## src/rtl/hazard_ctrl_pkg.sv

```systemverilog
// rtl/hazard_ctrl_pkg.sv - shared encodings and helpers for the hazard controller
package hazard_ctrl_pkg;

  typedef enum logic [1:0] {
    FWD_RF = 2'b00,
    FWD_W  = 2'b01,
    FWD_M  = 2'b10
  } fwd_sel_e;

  typedef enum logic [1:0] {
    MD_IDLE = 2'b00,
    MD_BUSY = 2'b01,
    MD_DONE = 2'b10
  } md_state_e;

  // MEM result is younger than WB, so it wins when both match
  function automatic fwd_sel_e fwd_ex_sel(
    input logic [4:0] src,
    input logic       reg_write_m,
    input logic [4:0] write_reg_m,
    input logic       reg_write_w,
    input logic [4:0] write_reg_w
  );
    fwd_sel_e sel;
    sel = FWD_RF;
    if (src != 5'd0 && reg_write_m && src == write_reg_m) begin
      sel = FWD_M;
    end else if (src != 5'd0 && reg_write_w && src == write_reg_w) begin
      sel = FWD_W;
    end
    return sel;
  endfunction

endpackage

```

## src/rtl/hazard_ctrl_if.sv

```systemverilog
// rtl/hazard_ctrl_if.sv - pipeline-side signal bundle of the hazard controller
interface hazard_ctrl_if;
  logic [4:0]  RsD;
  logic [4:0]  RtD;
  logic [4:0]  RsE;
  logic [4:0]  RtE;
  logic [4:0]  WriteRegE;
  logic [4:0]  WriteRegM;
  logic [4:0]  WriteRegW;
  logic        RegWriteE;
  logic        RegWriteM;
  logic        RegWriteW;
  logic        MemtoRegE;
  logic        MemtoRegM;
  logic        BranchD;
  logic        MulDivStartE;
  logic        MulDivOpE;
  logic [1:0]  ForwardAE;
  logic [1:0]  ForwardBE;
  logic        ForwardAD;
  logic        ForwardBD;
  logic        StallF;
  logic        StallD;
  logic        StallE;
  logic        FlushE;
  logic        FlushM;
  logic        MulDivBusy;
  logic        MulDivDone;
  logic [15:0] StallCount;

  modport master (
    output RsD, RtD, RsE, RtE, WriteRegE, WriteRegM, WriteRegW,
    output RegWriteE, RegWriteM, RegWriteW, MemtoRegE, MemtoRegM, BranchD,
    output MulDivStartE, MulDivOpE,
    input  ForwardAE, ForwardBE, ForwardAD, ForwardBD,
    input  StallF, StallD, StallE, FlushE, FlushM,
    input  MulDivBusy, MulDivDone, StallCount
  );

  modport slave (
    input  RsD, RtD, RsE, RtE, WriteRegE, WriteRegM, WriteRegW,
    input  RegWriteE, RegWriteM, RegWriteW, MemtoRegE, MemtoRegM, BranchD,
    input  MulDivStartE, MulDivOpE,
    output ForwardAE, ForwardBE, ForwardAD, ForwardBD,
    output StallF, StallD, StallE, FlushE, FlushM,
    output MulDivBusy, MulDivDone, StallCount
  );
endinterface

```

## src/rtl/hazard_ctrl_muldiv_seq.sv

```systemverilog
// rtl/hazard_ctrl_muldiv_seq.sv - multi-cycle EX occupancy sequencer
module muldiv_seq
  import hazard_ctrl_pkg::*;
#(
  parameter int MUL_CYCLES = 4,
  parameter int DIV_CYCLES = 32
) (
  input  logic clk,
  input  logic reset,
  input  logic i_start,
  input  logic i_op,
  output logic o_mdstall,
  output logic o_busy,
  output logic o_done
);

  // Counter holds the BUSY cycles still to run, so an op spends N-2 cycles in
  // BUSY after its IDLE start cycle and completes in DONE at cycle N-1.
  localparam logic [5:0] MUL_LOAD = 6'(MUL_CYCLES - 2);
  localparam logic [5:0] DIV_LOAD = 6'(DIV_CYCLES - 2);

  md_state_e  r_state;
  logic [5:0] r_cnt;
  logic       r_busy;
  logic       r_done;
  logic [5:0] w_load;

  assign w_load = i_op ? DIV_LOAD : MUL_LOAD;

  // State, counter and decoded status flags advance together
  always_ff @(posedge clk or posedge reset) begin
    if (reset) begin
      r_state <= MD_IDLE;
      r_cnt   <= 6'd0;
      r_busy  <= 1'b0;
      r_done  <= 1'b0;
    end else begin
      case (r_state)
        MD_IDLE: begin
          if (i_start) begin
            r_cnt  <= w_load;
            r_busy <= 1'b1;
            if (w_load == 6'd0) begin
              r_state <= MD_DONE;
              r_done  <= 1'b1;
            end else begin
              r_state <= MD_BUSY;
            end
          end
        end
        MD_BUSY: begin
          r_cnt <= r_cnt - 6'd1;
          if (r_cnt == 6'd1) begin
            r_state <= MD_DONE;
            r_done  <= 1'b1;
          end
        end
        MD_DONE: begin
          r_state <= MD_IDLE;
          r_busy  <= 1'b0;
          r_done  <= 1'b0;
        end
        default: begin
          r_state <= MD_IDLE;
          r_cnt   <= 6'd0;
          r_busy  <= 1'b0;
          r_done  <= 1'b0;
        end
      endcase
    end
  end

  // Start in IDLE stalls immediately; a held start in BUSY/DONE is ignored
  always_comb begin
    o_mdstall = (r_state == MD_BUSY) || (r_state == MD_IDLE && i_start);
  end

  assign o_busy = r_busy;
  assign o_done = r_done;

endmodule

```

## src/rtl/hazard_ctrl.sv

```systemverilog
// rtl/hazard_ctrl.sv - forwarding, stall and flush control for the 5-stage pipeline
module hazard_ctrl
  import hazard_ctrl_pkg::*;
#(
  parameter int MUL_CYCLES = 4,
  parameter int DIV_CYCLES = 32
) (
  input  logic         clk,
  input  logic         reset,
  hazard_ctrl_if.slave hz
);

  logic        w_lwstall;
  logic        w_branchstall;
  logic        w_mdstall;
  logic        w_stall_fd;
  logic        w_e_hit;
  logic        w_m_hit;
  logic [15:0] r_stall_cnt;

  muldiv_seq #(
    .MUL_CYCLES(MUL_CYCLES),
    .DIV_CYCLES(DIV_CYCLES)
  ) u_muldiv_seq (
    .clk      (clk),
    .reset    (reset),
    .i_start  (hz.MulDivStartE),
    .i_op     (hz.MulDivOpE),
    .o_mdstall(w_mdstall),
    .o_busy   (hz.MulDivBusy),
    .o_done   (hz.MulDivDone)
  );

  // Operand forwarding into EX and into the decode branch comparator
  always_comb begin
    hz.ForwardAE = fwd_ex_sel(hz.RsE, hz.RegWriteM, hz.WriteRegM, hz.RegWriteW, hz.WriteRegW);
    hz.ForwardBE = fwd_ex_sel(hz.RtE, hz.RegWriteM, hz.WriteRegM, hz.RegWriteW, hz.WriteRegW);
    hz.ForwardAD = (hz.RsD != 5'd0) && hz.RegWriteM && (hz.RsD == hz.WriteRegM);
    hz.ForwardBD = (hz.RtD != 5'd0) && hz.RegWriteM && (hz.RtD == hz.WriteRegM);
  end

  // Load-use and branch-operand hazards detected against D-stage sources
  always_comb begin
    w_lwstall = hz.MemtoRegE && (hz.WriteRegE != 5'd0) &&
                ((hz.RsD == hz.WriteRegE) || (hz.RtD == hz.WriteRegE));
    w_e_hit   = hz.RegWriteE && (hz.WriteRegE != 5'd0) &&
                ((hz.WriteRegE == hz.RsD) || (hz.WriteRegE == hz.RtD));
    w_m_hit   = hz.MemtoRegM && (hz.WriteRegM != 5'd0) &&
                ((hz.WriteRegM == hz.RsD) || (hz.WriteRegM == hz.RtD));
    w_branchstall = hz.BranchD && (w_e_hit || w_m_hit);
  end

  // EX hold for multi-cycle ops bubbles MEM; no E flush while EX is held
  always_comb begin
    w_stall_fd = w_lwstall || w_branchstall || w_mdstall;
    hz.StallF  = w_stall_fd;
    hz.StallD  = w_stall_fd;
    hz.StallE  = w_mdstall;
    hz.FlushM  = w_mdstall;
    hz.FlushE  = (w_lwstall || w_branchstall) && !w_mdstall;
  end

  // Saturating count of fetch-stall cycles
  always_ff @(posedge clk or posedge reset) begin
    if (reset) begin
      r_stall_cnt <= 16'd0;
    end else if (w_stall_fd && r_stall_cnt != 16'hFFFF) begin
      r_stall_cnt <= r_stall_cnt + 16'd1;
    end
  end

  assign hz.StallCount = r_stall_cnt;

endmodule

```

## src/flat_wrapper.sv

```systemverilog
// flat-port wrapper written by rule: the top's interface ports become plain ports
module hazard_ctrl_flat import hazard_ctrl_pkg::*;
#(
  parameter int MUL_CYCLES = 4,
  parameter int DIV_CYCLES = 32
)
  (clk, reset, hz_RsD, hz_RtD, hz_RsE, hz_RtE, hz_WriteRegE, hz_WriteRegM, hz_WriteRegW, hz_RegWriteE, hz_RegWriteM, hz_RegWriteW, hz_MemtoRegE, hz_MemtoRegM, hz_BranchD, hz_MulDivStartE, hz_MulDivOpE, hz_ForwardAE, hz_ForwardBE, hz_ForwardAD, hz_ForwardBD, hz_StallF, hz_StallD, hz_StallE, hz_FlushE, hz_FlushM, hz_MulDivBusy, hz_MulDivDone, hz_StallCount);
  hazard_ctrl_if hz_i ();
  input  logic clk;
  input  logic reset;
  input wire logic [$bits(hz_i.RsD)-1:0] hz_RsD;
  input wire logic [$bits(hz_i.RtD)-1:0] hz_RtD;
  input wire logic [$bits(hz_i.RsE)-1:0] hz_RsE;
  input wire logic [$bits(hz_i.RtE)-1:0] hz_RtE;
  input wire logic [$bits(hz_i.WriteRegE)-1:0] hz_WriteRegE;
  input wire logic [$bits(hz_i.WriteRegM)-1:0] hz_WriteRegM;
  input wire logic [$bits(hz_i.WriteRegW)-1:0] hz_WriteRegW;
  input wire logic [$bits(hz_i.RegWriteE)-1:0] hz_RegWriteE;
  input wire logic [$bits(hz_i.RegWriteM)-1:0] hz_RegWriteM;
  input wire logic [$bits(hz_i.RegWriteW)-1:0] hz_RegWriteW;
  input wire logic [$bits(hz_i.MemtoRegE)-1:0] hz_MemtoRegE;
  input wire logic [$bits(hz_i.MemtoRegM)-1:0] hz_MemtoRegM;
  input wire logic [$bits(hz_i.BranchD)-1:0] hz_BranchD;
  input wire logic [$bits(hz_i.MulDivStartE)-1:0] hz_MulDivStartE;
  input wire logic [$bits(hz_i.MulDivOpE)-1:0] hz_MulDivOpE;
  output wire logic [$bits(hz_i.ForwardAE)-1:0] hz_ForwardAE;
  output wire logic [$bits(hz_i.ForwardBE)-1:0] hz_ForwardBE;
  output wire logic [$bits(hz_i.ForwardAD)-1:0] hz_ForwardAD;
  output wire logic [$bits(hz_i.ForwardBD)-1:0] hz_ForwardBD;
  output wire logic [$bits(hz_i.StallF)-1:0] hz_StallF;
  output wire logic [$bits(hz_i.StallD)-1:0] hz_StallD;
  output wire logic [$bits(hz_i.StallE)-1:0] hz_StallE;
  output wire logic [$bits(hz_i.FlushE)-1:0] hz_FlushE;
  output wire logic [$bits(hz_i.FlushM)-1:0] hz_FlushM;
  output wire logic [$bits(hz_i.MulDivBusy)-1:0] hz_MulDivBusy;
  output wire logic [$bits(hz_i.MulDivDone)-1:0] hz_MulDivDone;
  output wire logic [$bits(hz_i.StallCount)-1:0] hz_StallCount;
  assign hz_i.RsD = hz_RsD;
  assign hz_i.RtD = hz_RtD;
  assign hz_i.RsE = hz_RsE;
  assign hz_i.RtE = hz_RtE;
  assign hz_i.WriteRegE = hz_WriteRegE;
  assign hz_i.WriteRegM = hz_WriteRegM;
  assign hz_i.WriteRegW = hz_WriteRegW;
  assign hz_i.RegWriteE = hz_RegWriteE;
  assign hz_i.RegWriteM = hz_RegWriteM;
  assign hz_i.RegWriteW = hz_RegWriteW;
  assign hz_i.MemtoRegE = hz_MemtoRegE;
  assign hz_i.MemtoRegM = hz_MemtoRegM;
  assign hz_i.BranchD = hz_BranchD;
  assign hz_i.MulDivStartE = hz_MulDivStartE;
  assign hz_i.MulDivOpE = hz_MulDivOpE;
  assign hz_ForwardAE = hz_i.ForwardAE;
  assign hz_ForwardBE = hz_i.ForwardBE;
  assign hz_ForwardAD = hz_i.ForwardAD;
  assign hz_ForwardBD = hz_i.ForwardBD;
  assign hz_StallF = hz_i.StallF;
  assign hz_StallD = hz_i.StallD;
  assign hz_StallE = hz_i.StallE;
  assign hz_FlushE = hz_i.FlushE;
  assign hz_FlushM = hz_i.FlushM;
  assign hz_MulDivBusy = hz_i.MulDivBusy;
  assign hz_MulDivDone = hz_i.MulDivDone;
  assign hz_StallCount = hz_i.StallCount;
  hazard_ctrl #(.MUL_CYCLES(MUL_CYCLES), .DIV_CYCLES(DIV_CYCLES)) u_core (.clk(clk), .reset(reset), .hz(hz_i));
endmodule
```

## config.mk

```make
export PLATFORM = ihp-sg13g2
export DESIGN_NAME = hazard_ctrl_flat
export DESIGN_NICKNAME = d
export VERILOG_FILES = /design/src/rtl/hazard_ctrl_pkg.sv /design/src/rtl/hazard_ctrl_if.sv /design/src/rtl/hazard_ctrl_muldiv_seq.sv /design/src/rtl/hazard_ctrl.sv /design/src/flat_wrapper.sv
export SDC_FILE = /design/constraint.sdc
export NUM_CORES = 1
export LEC_CHECK = 0
export BUFFER_PORTS_ARGS = -buffer_cell sg13g2_buf_2
export CORE_MARGIN = 24
export CORE_UTILIZATION = 47
export DETAILED_ROUTE_END_ITERATION = 8
export PLACE_DENSITY_LB_ADDON = 0.12
export SYNTH_ARGS = -nofsm -noshare
export SYNTH_HDL_FRONTEND = slang
export SYNTH_HIERARCHICAL = 1
export SYNTH_SLANG_ARGS = --single-unit
export TNS_END_PERCENT = 30
```

## constraint.sdc

```tcl
create_clock -name clk -period 1.23 [get_ports clk]
set_input_delay 0.123 -clock clk [delete_from_list [all_inputs] [get_ports clk]]
set_output_delay 0.123 -clock clk [all_outputs]
set_load 0.01 [all_outputs]
```

### Word level (Yosys, flattened, before mapping)

Cells that the tools add are included.

| cells by class | value |
|---|---|
| add/subtract/negate cells | 2 |
| multipliers | 0 |
| div/mod/pow operators | 0 |
| magnitude comparators | 0 |
| eq/ne operators | 19 |
| shift-type cells | 0 |
| multiplexer cells | 17 |
| bitwise logic cells | 2 |
| reductions and logical operators | 42 |

Operators with widths:

| cell | number |
|---|---|
| $eq 5x5->1 | 12 |
| $reduce_bool 5->1 | 6 |
| $logic_and 1x1->1 | 22 |
| $pmux 6 s3 | 1 |
| $add 16x1->16 const B | 1 |
| $ne 16x16->1 const B | 1 |
| $mux 2 | 5 |
| $logic_or 1x1->1 | 7 |
| $eq 6x1->1 const B | 1 |
| $logic_not 6->1 | 1 |
| $mux 1 | 6 |
| $mux 6 | 1 |
| $ne 2x2->1 const B | 3 |
| $reduce_and 2->1 | 3 |
| $sub 6x1->6 const B | 1 |
| $mux 5 | 1 |
| $pmux 1 s2 | 2 |
| $pmux 2 s2 | 1 |
| $reduce_and 3->1 | 1 |
| $eq 2x1->1 const B | 1 |
| $eq 2x2->1 const B | 1 |
| $logic_not 2->1 | 1 |
| $not 1->1 | 2 |
| $logic_not 1->1 | 1 |

| storage, ports and cells | value |
|---|---|
| flip-flop bits (word level) | 26 |
| latch bits | 0 |
| bits in writable memories | 0 |
| ROM bits | 0 |
| bits of input ports | 45 |
| logic and storage cells | 87 |
| memories kept | 0 |

### Depth between registers and ports, before layout

Gate-level depths: netlist (run 1).

| logic depth | value |
|---|---|
| depth in word-level cells | 8 |
| gate-level depth with buffers | 8 |
| depth with buffers taken out | 7 |

### Cells and area by module

Netlist (run 1), hierarchy kept.

Modules (own cells, without submodules):

| module | instances | cells each | area an instance (µm²) |
|---|---|---|---|
| hazard_ctrl | 1 | 167 | 2,483.8 |
| muldiv_seq | 1 | 55 | 910.8 |

### Worst setup path before layout (run 1)

OpenSTA, ideal clock, no wires.

| path | value |
|---|---|
| path type | register to register |
| from | register u_core.r_stall_cnt[1], in the netlist u_core/hz.StallCount[1] |
| to | register u_core.r_stall_cnt[11], in the netlist u_core/hz.StallCount[11] |
| setup time | 0.127 ns |
| data arrival time | 1.062 ns |
| required time | 1.103 ns |
| setup slack | 0.040 ns |
| stages on the path, launching flop included | 9 |
| buffers on the path | 1 |
| period minus slack after synthesis | 1.190 ns |
| cell sequence | dfrbpq_1 > nand4_1 > or2_2 > o21ai_1 > o21ai_1 > nor2_2 > buf_8 > nor3_1 > xor2_1 |

| on the way | value |
|---|---|
| longest elaborated chain between the ends | 2 |
| elaborated cells between the ends (all ways) | 3 |
| those cells by class | add/sub: 1; eq/ne: 1; reduce/logical: 1 |

Ends and longest elaborated chain:

| item | line | text |
|---|---|---|
| from (decl) | hazard_ctrl.sv:19 | `logic [15:0] r_stall_cnt;` |
| from (signal assigned) | hazard_ctrl.sv:68 | `r_stall_cnt <= r_stall_cnt + 16'd1;` |
| parallel branches: the longest is 2 deep, another holds $add 16x1->16 | -- |  |

Parallel ways; which one is timed is not known.
A chain may end at the register's enable or synchronous reset.

### Worst setup path after layout (run 1)

| path | value |
|---|---|
| from | register u_core.r_stall_cnt[0], in the netlist u_core/hz.StallCount[0] |
| to | register u_core.r_stall_cnt[15], in the netlist u_core/hz.StallCount[15] |

Same word-level chain as after synthesis.

==> impl_metrics.xml, run 1 <==
<?xml version="1.0" encoding="UTF-8"?>
<metrics>
  <group name="synth">
    <metric name="synth.largest_area_cell" unit="">sg13g2_dfrbpq_1</metric>
    <metric name="synth_top_cell_area_share" unit="">0.3752</metric>
    <metric name="syn-cell-area" unit="um2">3395</metric>
    <metric name="seq_area_frac_synth" unit="">0.3752</metric>
    <metric name="syn_nets" unit="">267</metric>
    <metric name="yosys_synthesis_warning_count" unit="">5</metric>
    <metric name="post_synth_most_frequent_cells" unit="">31 x sg13g2_xor2_1, 26 x sg13g2_dfrbpq_1, 26 x sg13g2_xnor2_1, 20 x sg13g2_nor2_1, 17 x sg13g2_inv_1</metric>
    <metric name="ys_ff_latch" unit="">26</metric>
    <metric name="yosysUniqueCellTypes" unit="">30</metric>
    <metric name="synthesis.area_per_instance" unit="um2">15.29</metric>
    <metric name="syn_inst" unit="">222</metric>
    <metric name="yosys.cell_count.top_type" unit="">sg13g2_xor2_1</metric>
    <metric name="ys_top_cells_by_area" unit="">sg13g2_dfrbpq_1 38%, sg13g2_xor2_1 13%, sg13g2_xnor2_1 11%</metric>
    <metric name="synth-main-ff-cell" unit="">sg13g2_dfrbpq_1</metric>
  </group>
  <group name="floorplan">
    <metric name="floorplan.io_pins" unit="">74</metric>
    <metric name="die_area" unit="um2">17690</metric>
    <metric name="num_rows" unit="">21</metric>
    <metric name="fp.coreArea" unit="um2">6744</metric>
    <metric name="tapcell.inserted" unit="">0</metric>
    <metric name="die-width" unit="um">133.0</metric>
    <metric name="floorplan.initialDensity" unit="">0.5034</metric>
    <metric name="chipHeight" unit="um">133.0</metric>
  </group>
  <group name="grt">
    <metric name="antenna_found_initial" unit="">0</metric>
    <metric name="via_count_of_the_first_global_routing_pass" unit="">1899</metric>
    <metric name="first_pass_grt_wire_length" unit="um">11820</metric>
    <metric name="grt_use_total" unit="">0.06026</metric>
    <metric name="global_route.overflow_total" unit="">0</metric>
    <metric name="grt_max_degree" unit="">9</metric>
  </group>
  <group name="detailed_routing">
    <metric name="finalWirelength" unit="um">7841</metric>
    <metric name="wl_per_cell" unit="um">23.48</metric>
    <metric name="viasPerCell" unit="">5.386</metric>
    <metric name="metal3_length" unit="um">3741</metric>
    <metric name="drtAntennaViolNets" unit="">0</metric>
    <metric name="drcViolationCount" unit="">0</metric>
    <metric name="route.layer.metal2.wl" unit="um">4000</metric>
    <metric name="metal4RoutedLength" unit="um">99</metric>
    <metric name="num_vias" unit="">1799</metric>
    <metric name="drtPass1Iterations" unit="">4</metric>
    <metric name="drt-initial-drc-count" unit="">102</metric>
  </group>
  <group name="sta">
    <metric name="layout_min_cycle_time" unit="ns">1.230</metric>
    <metric name="rsz_0062_raised_after_global_routing" unit="">true</metric>
    <metric name="slew_viol_final" unit="">0</metric>
    <metric name="period_share" unit="">1.000</metric>
    <metric name="max_slew_headroom" unit="">0.9047</metric>
    <metric name="final_hold_viols" unit="">0</metric>
    <metric name="post-route-worst-setup-slack" unit="ns">0.00001410</metric>
    <metric name="fmaxAchievable" unit="MHz">813.0</metric>
    <metric name="setup_violations" unit="">0</metric>
    <metric name="tightestPinTransition" unit="ns">0.2390</metric>
    <metric name="skew" unit="ns">0.005221</metric>
    <metric name="fanout_violations" unit="">0</metric>
  </group>
  <group name="placed_design">
    <metric name="numPortBuffers" unit="">73</metric>
    <metric name="hpwlAfterDp" unit="um">6711</metric>
    <metric name="setup_slack_placement" unit="ns">-0.05395</metric>
    <metric name="gpl.final_weighted_congestion" unit="">0.5925</metric>
  </group>
  <group name="critical_path">
    <metric name="crit_fanout" unit="">5</metric>
    <metric name="worst_setup_path_startpoint" unit="">u_core/hz.StallCount[0]</metric>
    <metric name="cp-end-kind" unit="">flip-flop</metric>
    <metric name="regToRegStartpoint" unit="">u_core/hz.StallCount[0]</metric>
    <metric name="required" unit="ns">1.31</metric>
    <metric name="timing_worst_setup_path_type" unit="">reg2reg</metric>
    <metric name="reg2reg_slack" unit="ns">0.00001</metric>
    <metric name="worstPathArrival" unit="ns">1.31</metric>
    <metric name="critPathLaunchType" unit="">flip-flop</metric>
  </group>
  <group name="finish">
    <metric name="syn2layout_area_growth" unit="%">29.61</metric>
    <metric name="design.final.nets" unit="">379</metric>
    <metric name="final_util" unit="">0.6524</metric>
    <metric name="n_antenna_cell" unit="">0</metric>
    <metric name="final_layout_size_suffix_gt1_frac" unit="">0.3024</metric>
  </group>
  <group name="power_and_ir_drop">
    <metric name="ir_drop" unit="mV">4.336</metric>
    <metric name="power_per_cell_area" unit="nW/um2">696.6</metric>
    <metric name="p_leak" unit="uW">0.1695</metric>
  </group>
  <group name="clocking">
    <metric name="cts_tree" unit="">done</metric>
    <metric name="htree_levels" unit="">2</metric>
    <metric name="cts_num_sinks" unit="">26</metric>
    <metric name="clock_tree_buf_depth" unit="">2</metric>
    <metric name="clk_transition_reported_paths" unit="ns">0.05</metric>
    <metric name="worst_skew_pair_latency" unit="ns">0.20</metric>
    <metric name="tritoncts.num_buffers" unit="">5</metric>
    <metric name="cts-root-buf" unit="">sg13g2_buf_4</metric>
  </group>
  <group name="run">
    <metric name="timing.max_cap.violations" unit="">0</metric>
  </group>
  <group name="worst_hold_path">
    <metric name="worstHoldStart" unit="">hz_MulDivOpE</metric>
    <metric name="min_path_type" unit="">in2reg</metric>
  </group>
  <group name="outcome">
    <metric name="status" unit="">finished clean</metric>
  </group>
</metrics>
[power breakdown]
part	total (uW)	switching, uW	internal [uW]
registers	1680	133	1540
clock network	328	173	155
logic	1060	531	531
total	3070	837	2230
[registers in the layout, summed over array words and instances, names as in the netlist]
register / cells
u_core/hz.StallCount: 16
u_core/u_muldiv_seq/o_busy: 1
u_core/u_muldiv_seq/o_done: 1
u_core/u_muldiv_seq/r_cnt: 6
u_core/u_muldiv_seq/r_state: 2
[path summary, 6_finish.rpt]
check,to,cells after the start
max,u_core/hz.StallCount[15],8
min,u_core/u_muldiv_seq/r_cnt[2],3
max reg2reg,u_core/hz.StallCount[15],8
min reg2reg,u_core/u_muldiv_seq/o_done,2
max in group asynchronous,u_core/hz.StallCount[9],3
min in group asynchronous,u_core/u_muldiv_seq/r_state[0],2
[cell families (layout without fill, tap and decap cells)]
kind of cell / Yosys count / count (layout) / synth area share
AND/OR/NAND/NOR: 92 / 92 / 0.2662
buffers and inverters: 22 / 134 / 0.04383
XOR/XNOR: 57 / 57 / 0.2437
flip-flops: 26 / 26 / 0.3752
AO/OA/AOI/OAI: 24 / 24 / 0.06571
multiplexers: 1 / 1 / 0.005345
[stage by stage]
step	total power (uW)	cells	instance area, um2	TNS, ns	hold slack (ns)
floorplan	2292	222	3395	0	0.2765
global placement	2712	323	4258	0	0.2805
detailed placement	2734	323	4258	-0.08311	0.2944
CTS	3063	330	4347	-0.007951	0.1518
global route	3262	334	4400	-0.5894	0.1430
finish	3065	334	4400	0	0.1595
[layout by cell type (no fill, tap or decap), types with 7 or more instances in the layout]
cell type / count
sg13g2_inv_1: 18
sg13g2_nand4_1: 9
sg13g2_nor2_1: 18
sg13g2_nand2_1: 11
sg13g2_buf_2: 78
sg13g2_xnor2_1: 26
sg13g2_a21oi_1: 8
sg13g2_o21ai_1: 12
sg13g2_buf_1: 31
sg13g2_nor4_1: 10
sg13g2_xor2_1: 31
sg13g2_nor3_1: 7
sg13g2_dfrbpq_1: 26
[critical path: stages, from the launching register on]
cell and delay (ns):
sg13g2_dfrbpq_1 0.19, sg13g2_nand4_1 0.14, sg13g2_buf_1 0.11, sg13g2_or2_2 0.15, sg13g2_or3_2 0.20, sg13g2_nor2_2 0.08
sg13g2_buf_2 0.09, sg13g2_nand3_1 0.09, sg13g2_nand2b_1 0.06
[routing by layer]
layer,vias to the layer above,part of all wire,track usage
Metal1,993,-,-
Metal2,781,0.51,0.1410
Metal3,25,0.48,0.1040
Metal4,0,0.013,0
Metal5,-,0,0
[cell type report]
cell class / count / area, um2
Fill cell: 348 / 2344
Multi-Input combinational cell: 174 / 1992
Sequential cell: 26 / 1274
Timing Repair Buffer: 110 / 956.2
Inverter: 17 / 94.35
Clock buffer: 5 / 72.58
Clock inverter: 2 / 10.89
[what timing repair did]
action	in CTS	in global routing
pin swaps	0	7
resized for setup	2	7
setup buffers	0	4
setup endpoints to repair	3	16
hold buffers	0	0
(Power assumes the default switching activity.)
==> inputs of run 2 (changes only) <==
--- a/config.mk
+++ b/config.mk
@@ -9,7 +9,7 @@
 export CORE_MARGIN = 24
 export CORE_UTILIZATION = 47
 export DETAILED_ROUTE_END_ITERATION = 8
-export PLACE_DENSITY_LB_ADDON = 0.12
+export PLACE_DENSITY = 0.79
 export SYNTH_ARGS = -nofsm -noshare
 export SYNTH_HDL_FRONTEND = slang
 export SYNTH_HIERARCHICAL = 1
==> run 2 against run 1 <==
Against the previous run: the flow now finishes with violations (setup timing); worst setup slack worse by 0.020 ns; register-to-register slack got worse by 0.02 ns; die area stayed put; critical path depth up 4; critical path type unchanged; fmax is 1.6% lower; via count is 4.2% higher; final cell count grew 1.8%; sequential power barely moved; core utilization rose by 0.40 points; clock power up 2%; non-clock buffer count up 6; power rose by 0.71%.
==> impl_metrics.xml, run 2 (synthesis results as in run 1) <==
<?xml version="1.0" encoding="UTF-8"?>
<metrics>
  <group name="sta">
    <metric name="max_slew_headroom" unit="">0.9201</metric>
    <metric name="setup_violations" unit="">5</metric>
    <metric name="skew" unit="ns">0.003425</metric>
    <metric name="tightestPinTransition" unit="ns">0.2004</metric>
    <metric name="slew_viol_final" unit="">0</metric>
    <metric name="layout_min_cycle_time" unit="ns">1.250</metric>
    <metric name="fanout_violations" unit="">0</metric>
    <metric name="post-route-worst-setup-slack" unit="ns">-0.02043</metric>
    <metric name="fmaxAchievable" unit="MHz">799.7</metric>
    <metric name="final_hold_viols" unit="">0</metric>
    <metric name="rsz_0062_raised_after_global_routing" unit="">true</metric>
    <metric name="period_share" unit="">1.017</metric>
  </group>
  <group name="clocking">
    <metric name="tritoncts.num_buffers" unit="">5</metric>
    <metric name="cts_num_sinks" unit="">26</metric>
    <metric name="cts-root-buf" unit="">sg13g2_buf_4</metric>
    <metric name="clk_transition_reported_paths" unit="ns">0.05</metric>
    <metric name="clock_tree_buf_depth" unit="">2</metric>
    <metric name="worst_skew_pair_latency" unit="ns">0.19</metric>
    <metric name="htree_levels" unit="">2</metric>
    <metric name="cts_tree" unit="">done</metric>
  </group>
  <group name="floorplan">
    <metric name="fp.coreArea" unit="um2">6744</metric>
    <metric name="chipHeight" unit="um">133.0</metric>
    <metric name="die-width" unit="um">133.0</metric>
    <metric name="floorplan.io_pins" unit="">74</metric>
    <metric name="num_rows" unit="">21</metric>
    <metric name="tapcell.inserted" unit="">0</metric>
    <metric name="floorplan.initialDensity" unit="">0.5034</metric>
    <metric name="die_area" unit="um2">17690</metric>
  </group>
  <group name="outcome">
    <metric name="status" unit="">complete, but fails checks</metric>
    <metric name="failed_checks" unit="">setup timing</metric>
  </group>
  <group name="grt">
    <metric name="grt_use_total" unit="">0.06271</metric>
    <metric name="global_route.overflow_total" unit="">0</metric>
    <metric name="first_pass_grt_wire_length" unit="um">12560</metric>
    <metric name="grt_max_degree" unit="">9</metric>
    <metric name="antenna_found_initial" unit="">0</metric>
    <metric name="via_count_of_the_first_global_routing_pass" unit="">1963</metric>
  </group>
  <group name="critical_path">
    <metric name="cp_common_cell" unit="">sg13g2_buf_1</metric>
    <metric name="timing_worst_setup_path_type" unit="">reg2reg</metric>
    <metric name="cp_slowest_stage_delay" unit="ns">0.20</metric>
    <metric name="required" unit="ns">1.30</metric>
    <metric name="cp_cell_sequence" unit="">nand4_1 &gt; buf_1 &gt; buf_1 &gt; buf_1 &gt; buf_1 &gt; buf_1 &gt; buf_1 &gt; buf_1 &gt; buf_1 &gt; buf_2 &gt; nor2_2 &gt; xnor2_1</metric>
    <metric name="critPathLaunchType" unit="">flip-flop</metric>
    <metric name="cp-end-kind" unit="">flip-flop</metric>
    <metric name="cpLargestDelayFamily" unit="">buffers and inverters</metric>
    <metric name="timing.critical_path.slowest_stage_cell" unit="">sg13g2_dfrbpq_2</metric>
    <metric name="crit_fanout" unit="">3</metric>
    <metric name="worstPathArrival" unit="ns">1.32</metric>
    <metric name="critPathBufInv" unit="">9</metric>
  </group>
  <group name="finish">
    <metric name="post_layout_nonfiller_instances" unit="">340</metric>
    <metric name="finish.instance_area" unit="um2">4427</metric>
    <metric name="largest_register_ffs" unit="">16</metric>
    <metric name="syn2layout_area_growth" unit="%">30.41</metric>
    <metric name="final_layout_size_suffix_gt1_frac" unit="">0.2912</metric>
    <metric name="most_common_library_cell_in_the_layout_ignoring_fill_and_taps" unit="">sg13g2_buf_2</metric>
    <metric name="design.final.nets" unit="">385</metric>
    <metric name="n_antenna_cell" unit="">0</metric>
    <metric name="layout_common_cells" unit="">76 x sg13g2_buf_2, 38 x sg13g2_buf_1, 31 x sg13g2_xor2_1</metric>
  </group>
  <group name="run">
    <metric name="timing.max_cap.violations" unit="">0</metric>
  </group>
  <group name="detailed_routing">
    <metric name="drtPass1Iterations" unit="">4</metric>
    <metric name="drcViolationCount" unit="">0</metric>
    <metric name="viasPerCell" unit="">5.512</metric>
    <metric name="drtAntennaViolNets" unit="">0</metric>
    <metric name="drt-initial-drc-count" unit="">97</metric>
    <metric name="num_vias" unit="">1874</metric>
    <metric name="finalWirelength" unit="um">8109</metric>
    <metric name="wl_per_cell" unit="um">23.85</metric>
  </group>
  <group name="placed_design">
    <metric name="placement.cell_area" unit="um2">4237</metric>
    <metric name="dp.cells" unit="">322</metric>
    <metric name="numPortBuffers" unit="">73</metric>
    <metric name="hpwlAfterDp" unit="um">6866</metric>
    <metric name="gpl.final_weighted_congestion" unit="">0.5854</metric>
    <metric name="setup_slack_placement" unit="ns">-0.05682</metric>
  </group>
  <group name="power_and_ir_drop">
    <metric name="p_leak" unit="uW">0.1666</metric>
    <metric name="ir_drop" unit="mV">15.35</metric>
    <metric name="power_per_cell_area" unit="nW/um2">697.2</metric>
    <metric name="report.power.total" unit="uW">3087</metric>
  </group>
  <group name="worst_hold_path">
    <metric name="min_path_type" unit="">in2reg</metric>
  </group>
</metrics>
## run 2: cell types whose count changed in the layout (fill, tap and decap cells not counted), sizes merged
cell	before	now
buf	115	121
## run 2: report_power, final
part | switching (uW) | internal (uW) | total (uW)
logic | 532 | 535 | 1070
clock network | 179 | 155 | 334
registers | 138 | 1550 | 1690
## run 2: worst paths after layout
path                                       startpoint                            to  slack, ns  cells past startpoint
min in group asynchronous                       reset       u_core/hz.StallCount[7]       0.22                      2
max in group asynchronous                       reset      u_core/hz.StallCount[15]       0.74                      3
hold / removal                           hz_MulDivOpE  u_core/u_muldiv_seq/r_cnt[2]       0.17                      3
setup / recovery              u_core/hz.StallCount[3]       u_core/hz.StallCount[4]      -0.02                     12
setup reg to reg              u_core/hz.StallCount[3]       u_core/hz.StallCount[4]      -0.02                     12
hold reg to reg            u_core/u_muldiv_seq/o_done    u_core/u_muldiv_seq/o_done       0.30                      2
## run 2: what timing repair did
action                     in CTS  in global routing
pin swaps                       4                  3
setup buffers                  10                  1
hold buffers                    0                  0
setup endpoints to repair      14                 18
resized for setup               2                  5
## run 2: worst reg2reg max path, stage by stage (launching register included)
cell and delay [ns]:
sg13g2_dfrbpq_2 0.20, sg13g2_nand4_1 0.16, sg13g2_buf_1 0.10, sg13g2_buf_1 0.07
sg13g2_buf_1 0.07, sg13g2_buf_1 0.06, sg13g2_buf_1 0.06, sg13g2_buf_1 0.07
sg13g2_buf_1 0.06, sg13g2_buf_1 0.06, sg13g2_buf_2 0.07, sg13g2_nor2_2 0.06
sg13g2_xnor2_1 0.09
## run 2: through the flow
stage                     utilization  hold WS (ns)   TNS [ns]
after detailed placement       0.6282        0.2883    -0.3105
final                          0.6564        0.1725   -0.05642
after floorplan                     -        0.2765          0
after CTS                      0.6535        0.1611  -0.004821
after global routing           0.6564        0.1817     -1.430
after global placement         0.6282        0.2800          0
## run 2: final cells by class
class | instances | area [um2]
clock buffers | 5 | 72.58
flip-flops and latches | 26 | 1277
fillers | 359 | 2317
inverters | 17 | 92.53
multi-input cells | 174 | 1980
repair buffers | 116 | 994.3
clock inverters | 2 | 10.89
## run 2: routing by layer
metal | routed length, um | share of wire | GRT usage
Metal4 | 144 | 0.018 | 0
Metal5 | 0 | 0 | 0
Metal3 | 3836 | 0.47 | 0.1052
Metal2 | 4128 | 0.51 | 0.1507
==> inputs of run 3 (changes only) <==
--- a/config.mk
+++ b/config.mk
@@ -7,9 +7,9 @@
 export LEC_CHECK = 0
 export BUFFER_PORTS_ARGS = -buffer_cell sg13g2_buf_2
 export CORE_MARGIN = 24
-export CORE_UTILIZATION = 47
+export CORE_UTILIZATION = 52
 export DETAILED_ROUTE_END_ITERATION = 8
-export PLACE_DENSITY = 0.79
+export PLACE_DENSITY = 0.83
 export SYNTH_ARGS = -nofsm -noshare
 export SYNTH_HDL_FRONTEND = slang
 export SYNTH_HIERARCHICAL = 1
==> constraint.sdc (replaced) <==
create_clock -name clk -period 1.25 [get_ports clk]
set_input_delay 0.125 -clock clk [delete_from_list [all_inputs] [get_ports clk]]
set_output_delay 0.125 -clock clk [all_outputs]
set_load 0.01 [all_outputs]
==> run 3 against run 2 <==
Against the previous run: the flow now finishes without violations; first-iteration DRC count increased by 27%; core utilization increased by 6.7 points; cell area decreased by 0.33%; critical endpoint is now u_core/hz.StallCount[3].
==> impl_metrics.xml, run 3 (synthesis results as in run 1) <==
<?xml version="1.0" encoding="UTF-8"?>
<metrics>
  <group name="floorplan">
    <metric name="chipHeight" unit="um">128.8</metric>
    <metric name="die-width" unit="um">128.8</metric>
    <metric name="die_area" unit="um2">16590</metric>
    <metric name="num_rows" unit="">20</metric>
    <metric name="tapcell.inserted" unit="">0</metric>
    <metric name="floorplan.initialDensity" unit="">0.5568</metric>
    <metric name="fp.coreArea" unit="um2">6096</metric>
    <metric name="floorplan.io_pins" unit="">74</metric>
  </group>
  <group name="outcome">
    <metric name="status" unit="">finished clean</metric>
  </group>
  <group name="detailed_routing">
    <metric name="drt-initial-drc-count" unit="">123</metric>
    <metric name="finalWirelength" unit="um">8045</metric>
    <metric name="viasPerCell" unit="">5.500</metric>
    <metric name="drcViolationCount" unit="">0</metric>
    <metric name="metal3_length" unit="um">3847</metric>
    <metric name="route.layer.metal2.wl" unit="um">4056</metric>
    <metric name="topRoutingLayerUsed" unit="">Metal4</metric>
    <metric name="num_vias" unit="">1826</metric>
    <metric name="drtPass1Iterations" unit="">4</metric>
    <metric name="wl_per_cell" unit="um">24.23</metric>
    <metric name="drtAntennaViolNets" unit="">0</metric>
    <metric name="metal4RoutedLength" unit="um">141</metric>
  </group>
  <group name="grt">
    <metric name="first_pass_grt_wire_length" unit="um">12200</metric>
    <metric name="antenna_found_initial" unit="">0</metric>
    <metric name="global_route.overflow_total" unit="">0</metric>
    <metric name="grt_max_degree" unit="">9</metric>
    <metric name="via_count_of_the_first_global_routing_pass" unit="">1937</metric>
    <metric name="grt_use_total" unit="">0.06685</metric>
  </group>
  <group name="finish">
    <metric name="layout_common_cells" unit="">77 x sg13g2_buf_2, 31 x sg13g2_xor2_1, 29 x sg13g2_buf_1</metric>
    <metric name="most_common_library_cell_in_the_layout_ignoring_fill_and_taps" unit="">sg13g2_buf_2</metric>
    <metric name="final_layout_size_suffix_gt1_frac" unit="">0.3163</metric>
    <metric name="design.final.nets" unit="">377</metric>
    <metric name="largest_register_ffs" unit="">16</metric>
    <metric name="syn2layout_area_growth" unit="%">29.98</metric>
    <metric name="post_layout_nonfiller_instances" unit="">332</metric>
    <metric name="finish.instance_area" unit="um2">4413</metric>
    <metric name="n_antenna_cell" unit="">0</metric>
  </group>
  <group name="sta">
    <metric name="period_share" unit="">0.9966</metric>
    <metric name="max_slew_headroom" unit="">0.9081</metric>
    <metric name="final_hold_viols" unit="">0</metric>
    <metric name="layout_min_cycle_time" unit="ns">1.246</metric>
    <metric name="rsz_0062_raised_after_global_routing" unit="">true</metric>
    <metric name="fmaxAchievable" unit="MHz">802.7</metric>
    <metric name="final.hold.worst_slack" unit="ns">0.1583</metric>
    <metric name="tightestPinTransition" unit="ns">0.2305</metric>
    <metric name="fanout_violations" unit="">0</metric>
    <metric name="slew_viol_final" unit="">0</metric>
    <metric name="skew" unit="ns">0.003696</metric>
    <metric name="setup_violations" unit="">0</metric>
  </group>
  <group name="run">
    <metric name="timing.max_cap.violations" unit="">0</metric>
  </group>
  <group name="clocking">
    <metric name="worst_skew_pair_latency" unit="ns">0.19</metric>
    <metric name="cts_hold_repair.buffers" unit="">0</metric>
    <metric name="clk_transition_reported_paths" unit="ns">0.05</metric>
    <metric name="htree_levels" unit="">2</metric>
    <metric name="cts-root-buf" unit="">sg13g2_buf_4</metric>
    <metric name="cts_num_sinks" unit="">26</metric>
    <metric name="cts_tree" unit="">done</metric>
    <metric name="clock_tree_buf_depth" unit="">2</metric>
    <metric name="tritoncts.num_buffers" unit="">5</metric>
  </group>
  <group name="critical_path">
    <metric name="critPathLaunchType" unit="">flip-flop</metric>
    <metric name="worst_reg2reg_path_length_in_cells" unit="">8</metric>
    <metric name="required" unit="ns">1.32</metric>
    <metric name="crit_fanout" unit="">7</metric>
    <metric name="worst_setup_path_startpoint" unit="">u_core/hz.StallCount[15]</metric>
    <metric name="cp_slowest_stage_delay" unit="ns">0.20</metric>
    <metric name="worstPathArrival" unit="ns">1.32</metric>
    <metric name="cp-end-kind" unit="">flip-flop</metric>
    <metric name="timing.critical_path.slowest_stage_cell" unit="">sg13g2_dfrbpq_1</metric>
    <metric name="timing_worst_setup_path_type" unit="">reg2reg</metric>
    <metric name="cp_common_cell" unit="">sg13g2_o21ai_1</metric>
    <metric name="cp_cell_sequence" unit="">and4_1 &gt; nand3_1 &gt; o21ai_1 &gt; o21ai_1 &gt; nor2_2 &gt; buf_8 &gt; nor3_2 &gt; xor2_1</metric>
    <metric name="regToRegStartpoint" unit="">u_core/hz.StallCount[15]</metric>
  </group>
  <group name="placed_design">
    <metric name="placement.cell_area" unit="um2">4235</metric>
    <metric name="hpwlAfterDp" unit="um">6870</metric>
    <metric name="numPortBuffers" unit="">73</metric>
    <metric name="dp.cells" unit="">320</metric>
    <metric name="gpl.final_weighted_congestion" unit="">0.5945</metric>
  </group>
  <group name="worst_hold_path">
    <metric name="hold_depth" unit="">3</metric>
    <metric name="min_path_type" unit="">in2reg</metric>
    <metric name="worstHoldStart" unit="">hz_MulDivOpE</metric>
  </group>
  <group name="power_and_ir_drop">
    <metric name="report.power.total" unit="uW">3042</metric>
    <metric name="ir_drop" unit="mV">4.460</metric>
    <metric name="p_leak" unit="uW">0.1314</metric>
    <metric name="power_per_cell_area" unit="nW/um2">689.3</metric>
  </group>
</metrics>
## run 3: cell type report
class                           instances  area (um2)
Multi-Input combinational cell        174        1999
Fill cell                             296        1684
Sequential cell                        26        1279
Timing Repair Buffer                  108       956.2
Inverter                               17       94.35
Clock buffer                            5       72.58
Clock inverter                          2       10.89
## run 3: what timing repair did
action | CTS | global route
endpoints found under the setup margin | 2 | 15
resized for setup | 2 | 13
pin swaps | 1 | 12
setup buffers | 0 | 5
## run 3: final timing paths
path / endpoint / slack (ns)
min in group asynchronous: u_core/u_muldiv_seq/r_cnt[2] / 0.25
worst max register to register: u_core/hz.StallCount[3] / 0.004
max in group asynchronous: u_core/u_muldiv_seq/o_done / 0.77
worst max-delay path: u_core/hz.StallCount[3] / 0.004
worst min-delay path: u_core/u_muldiv_seq/r_cnt[2] / 0.16
worst min register to register: u_core/u_muldiv_seq/o_busy / 0.31
## run 3: layer usage
metal   vias to the layer above  track usage
Metal1                      989            -
Metal3                       35       0.1135
Metal4                        0            0
Metal5                        -            0
Metal2                      802       0.1589
## run 3: power breakdown
part / switching, uW / total (uW) / internal [uW]
Combinational: 523 / 1050 / 524
Clock: 169 / 322 / 153
Sequential: 146 / 1670 / 1530
Total: 838 / 3040 / 2200
## run 3: worst max-delay path: cells and delay by family, from the launching register on
| family | cells | cell delay (ns) |
|---|---|---|
| AND/OR/NAND/NOR | 4 | 0.47 |
| flip-flops | 1 | 0.20 |
| XOR/XNOR | 1 | 0.10 |
| buffers and inverters | 1 | 0.11 |
| AO/OA/AOI/OAI | 2 | 0.25 |
## run 3: through the flow
step	setup WS [ns]	utilization	setup TNS (ns)
after global routing	-0.07560	0.7238	-0.6976
after floorplan	0.06048	-	0
after CTS	0.02698	0.7092	0
after global placement	0.01500	0.6946	0
after detailed placement	-0.01237	0.6946	-0.02268
final	0.004228	0.7238	0
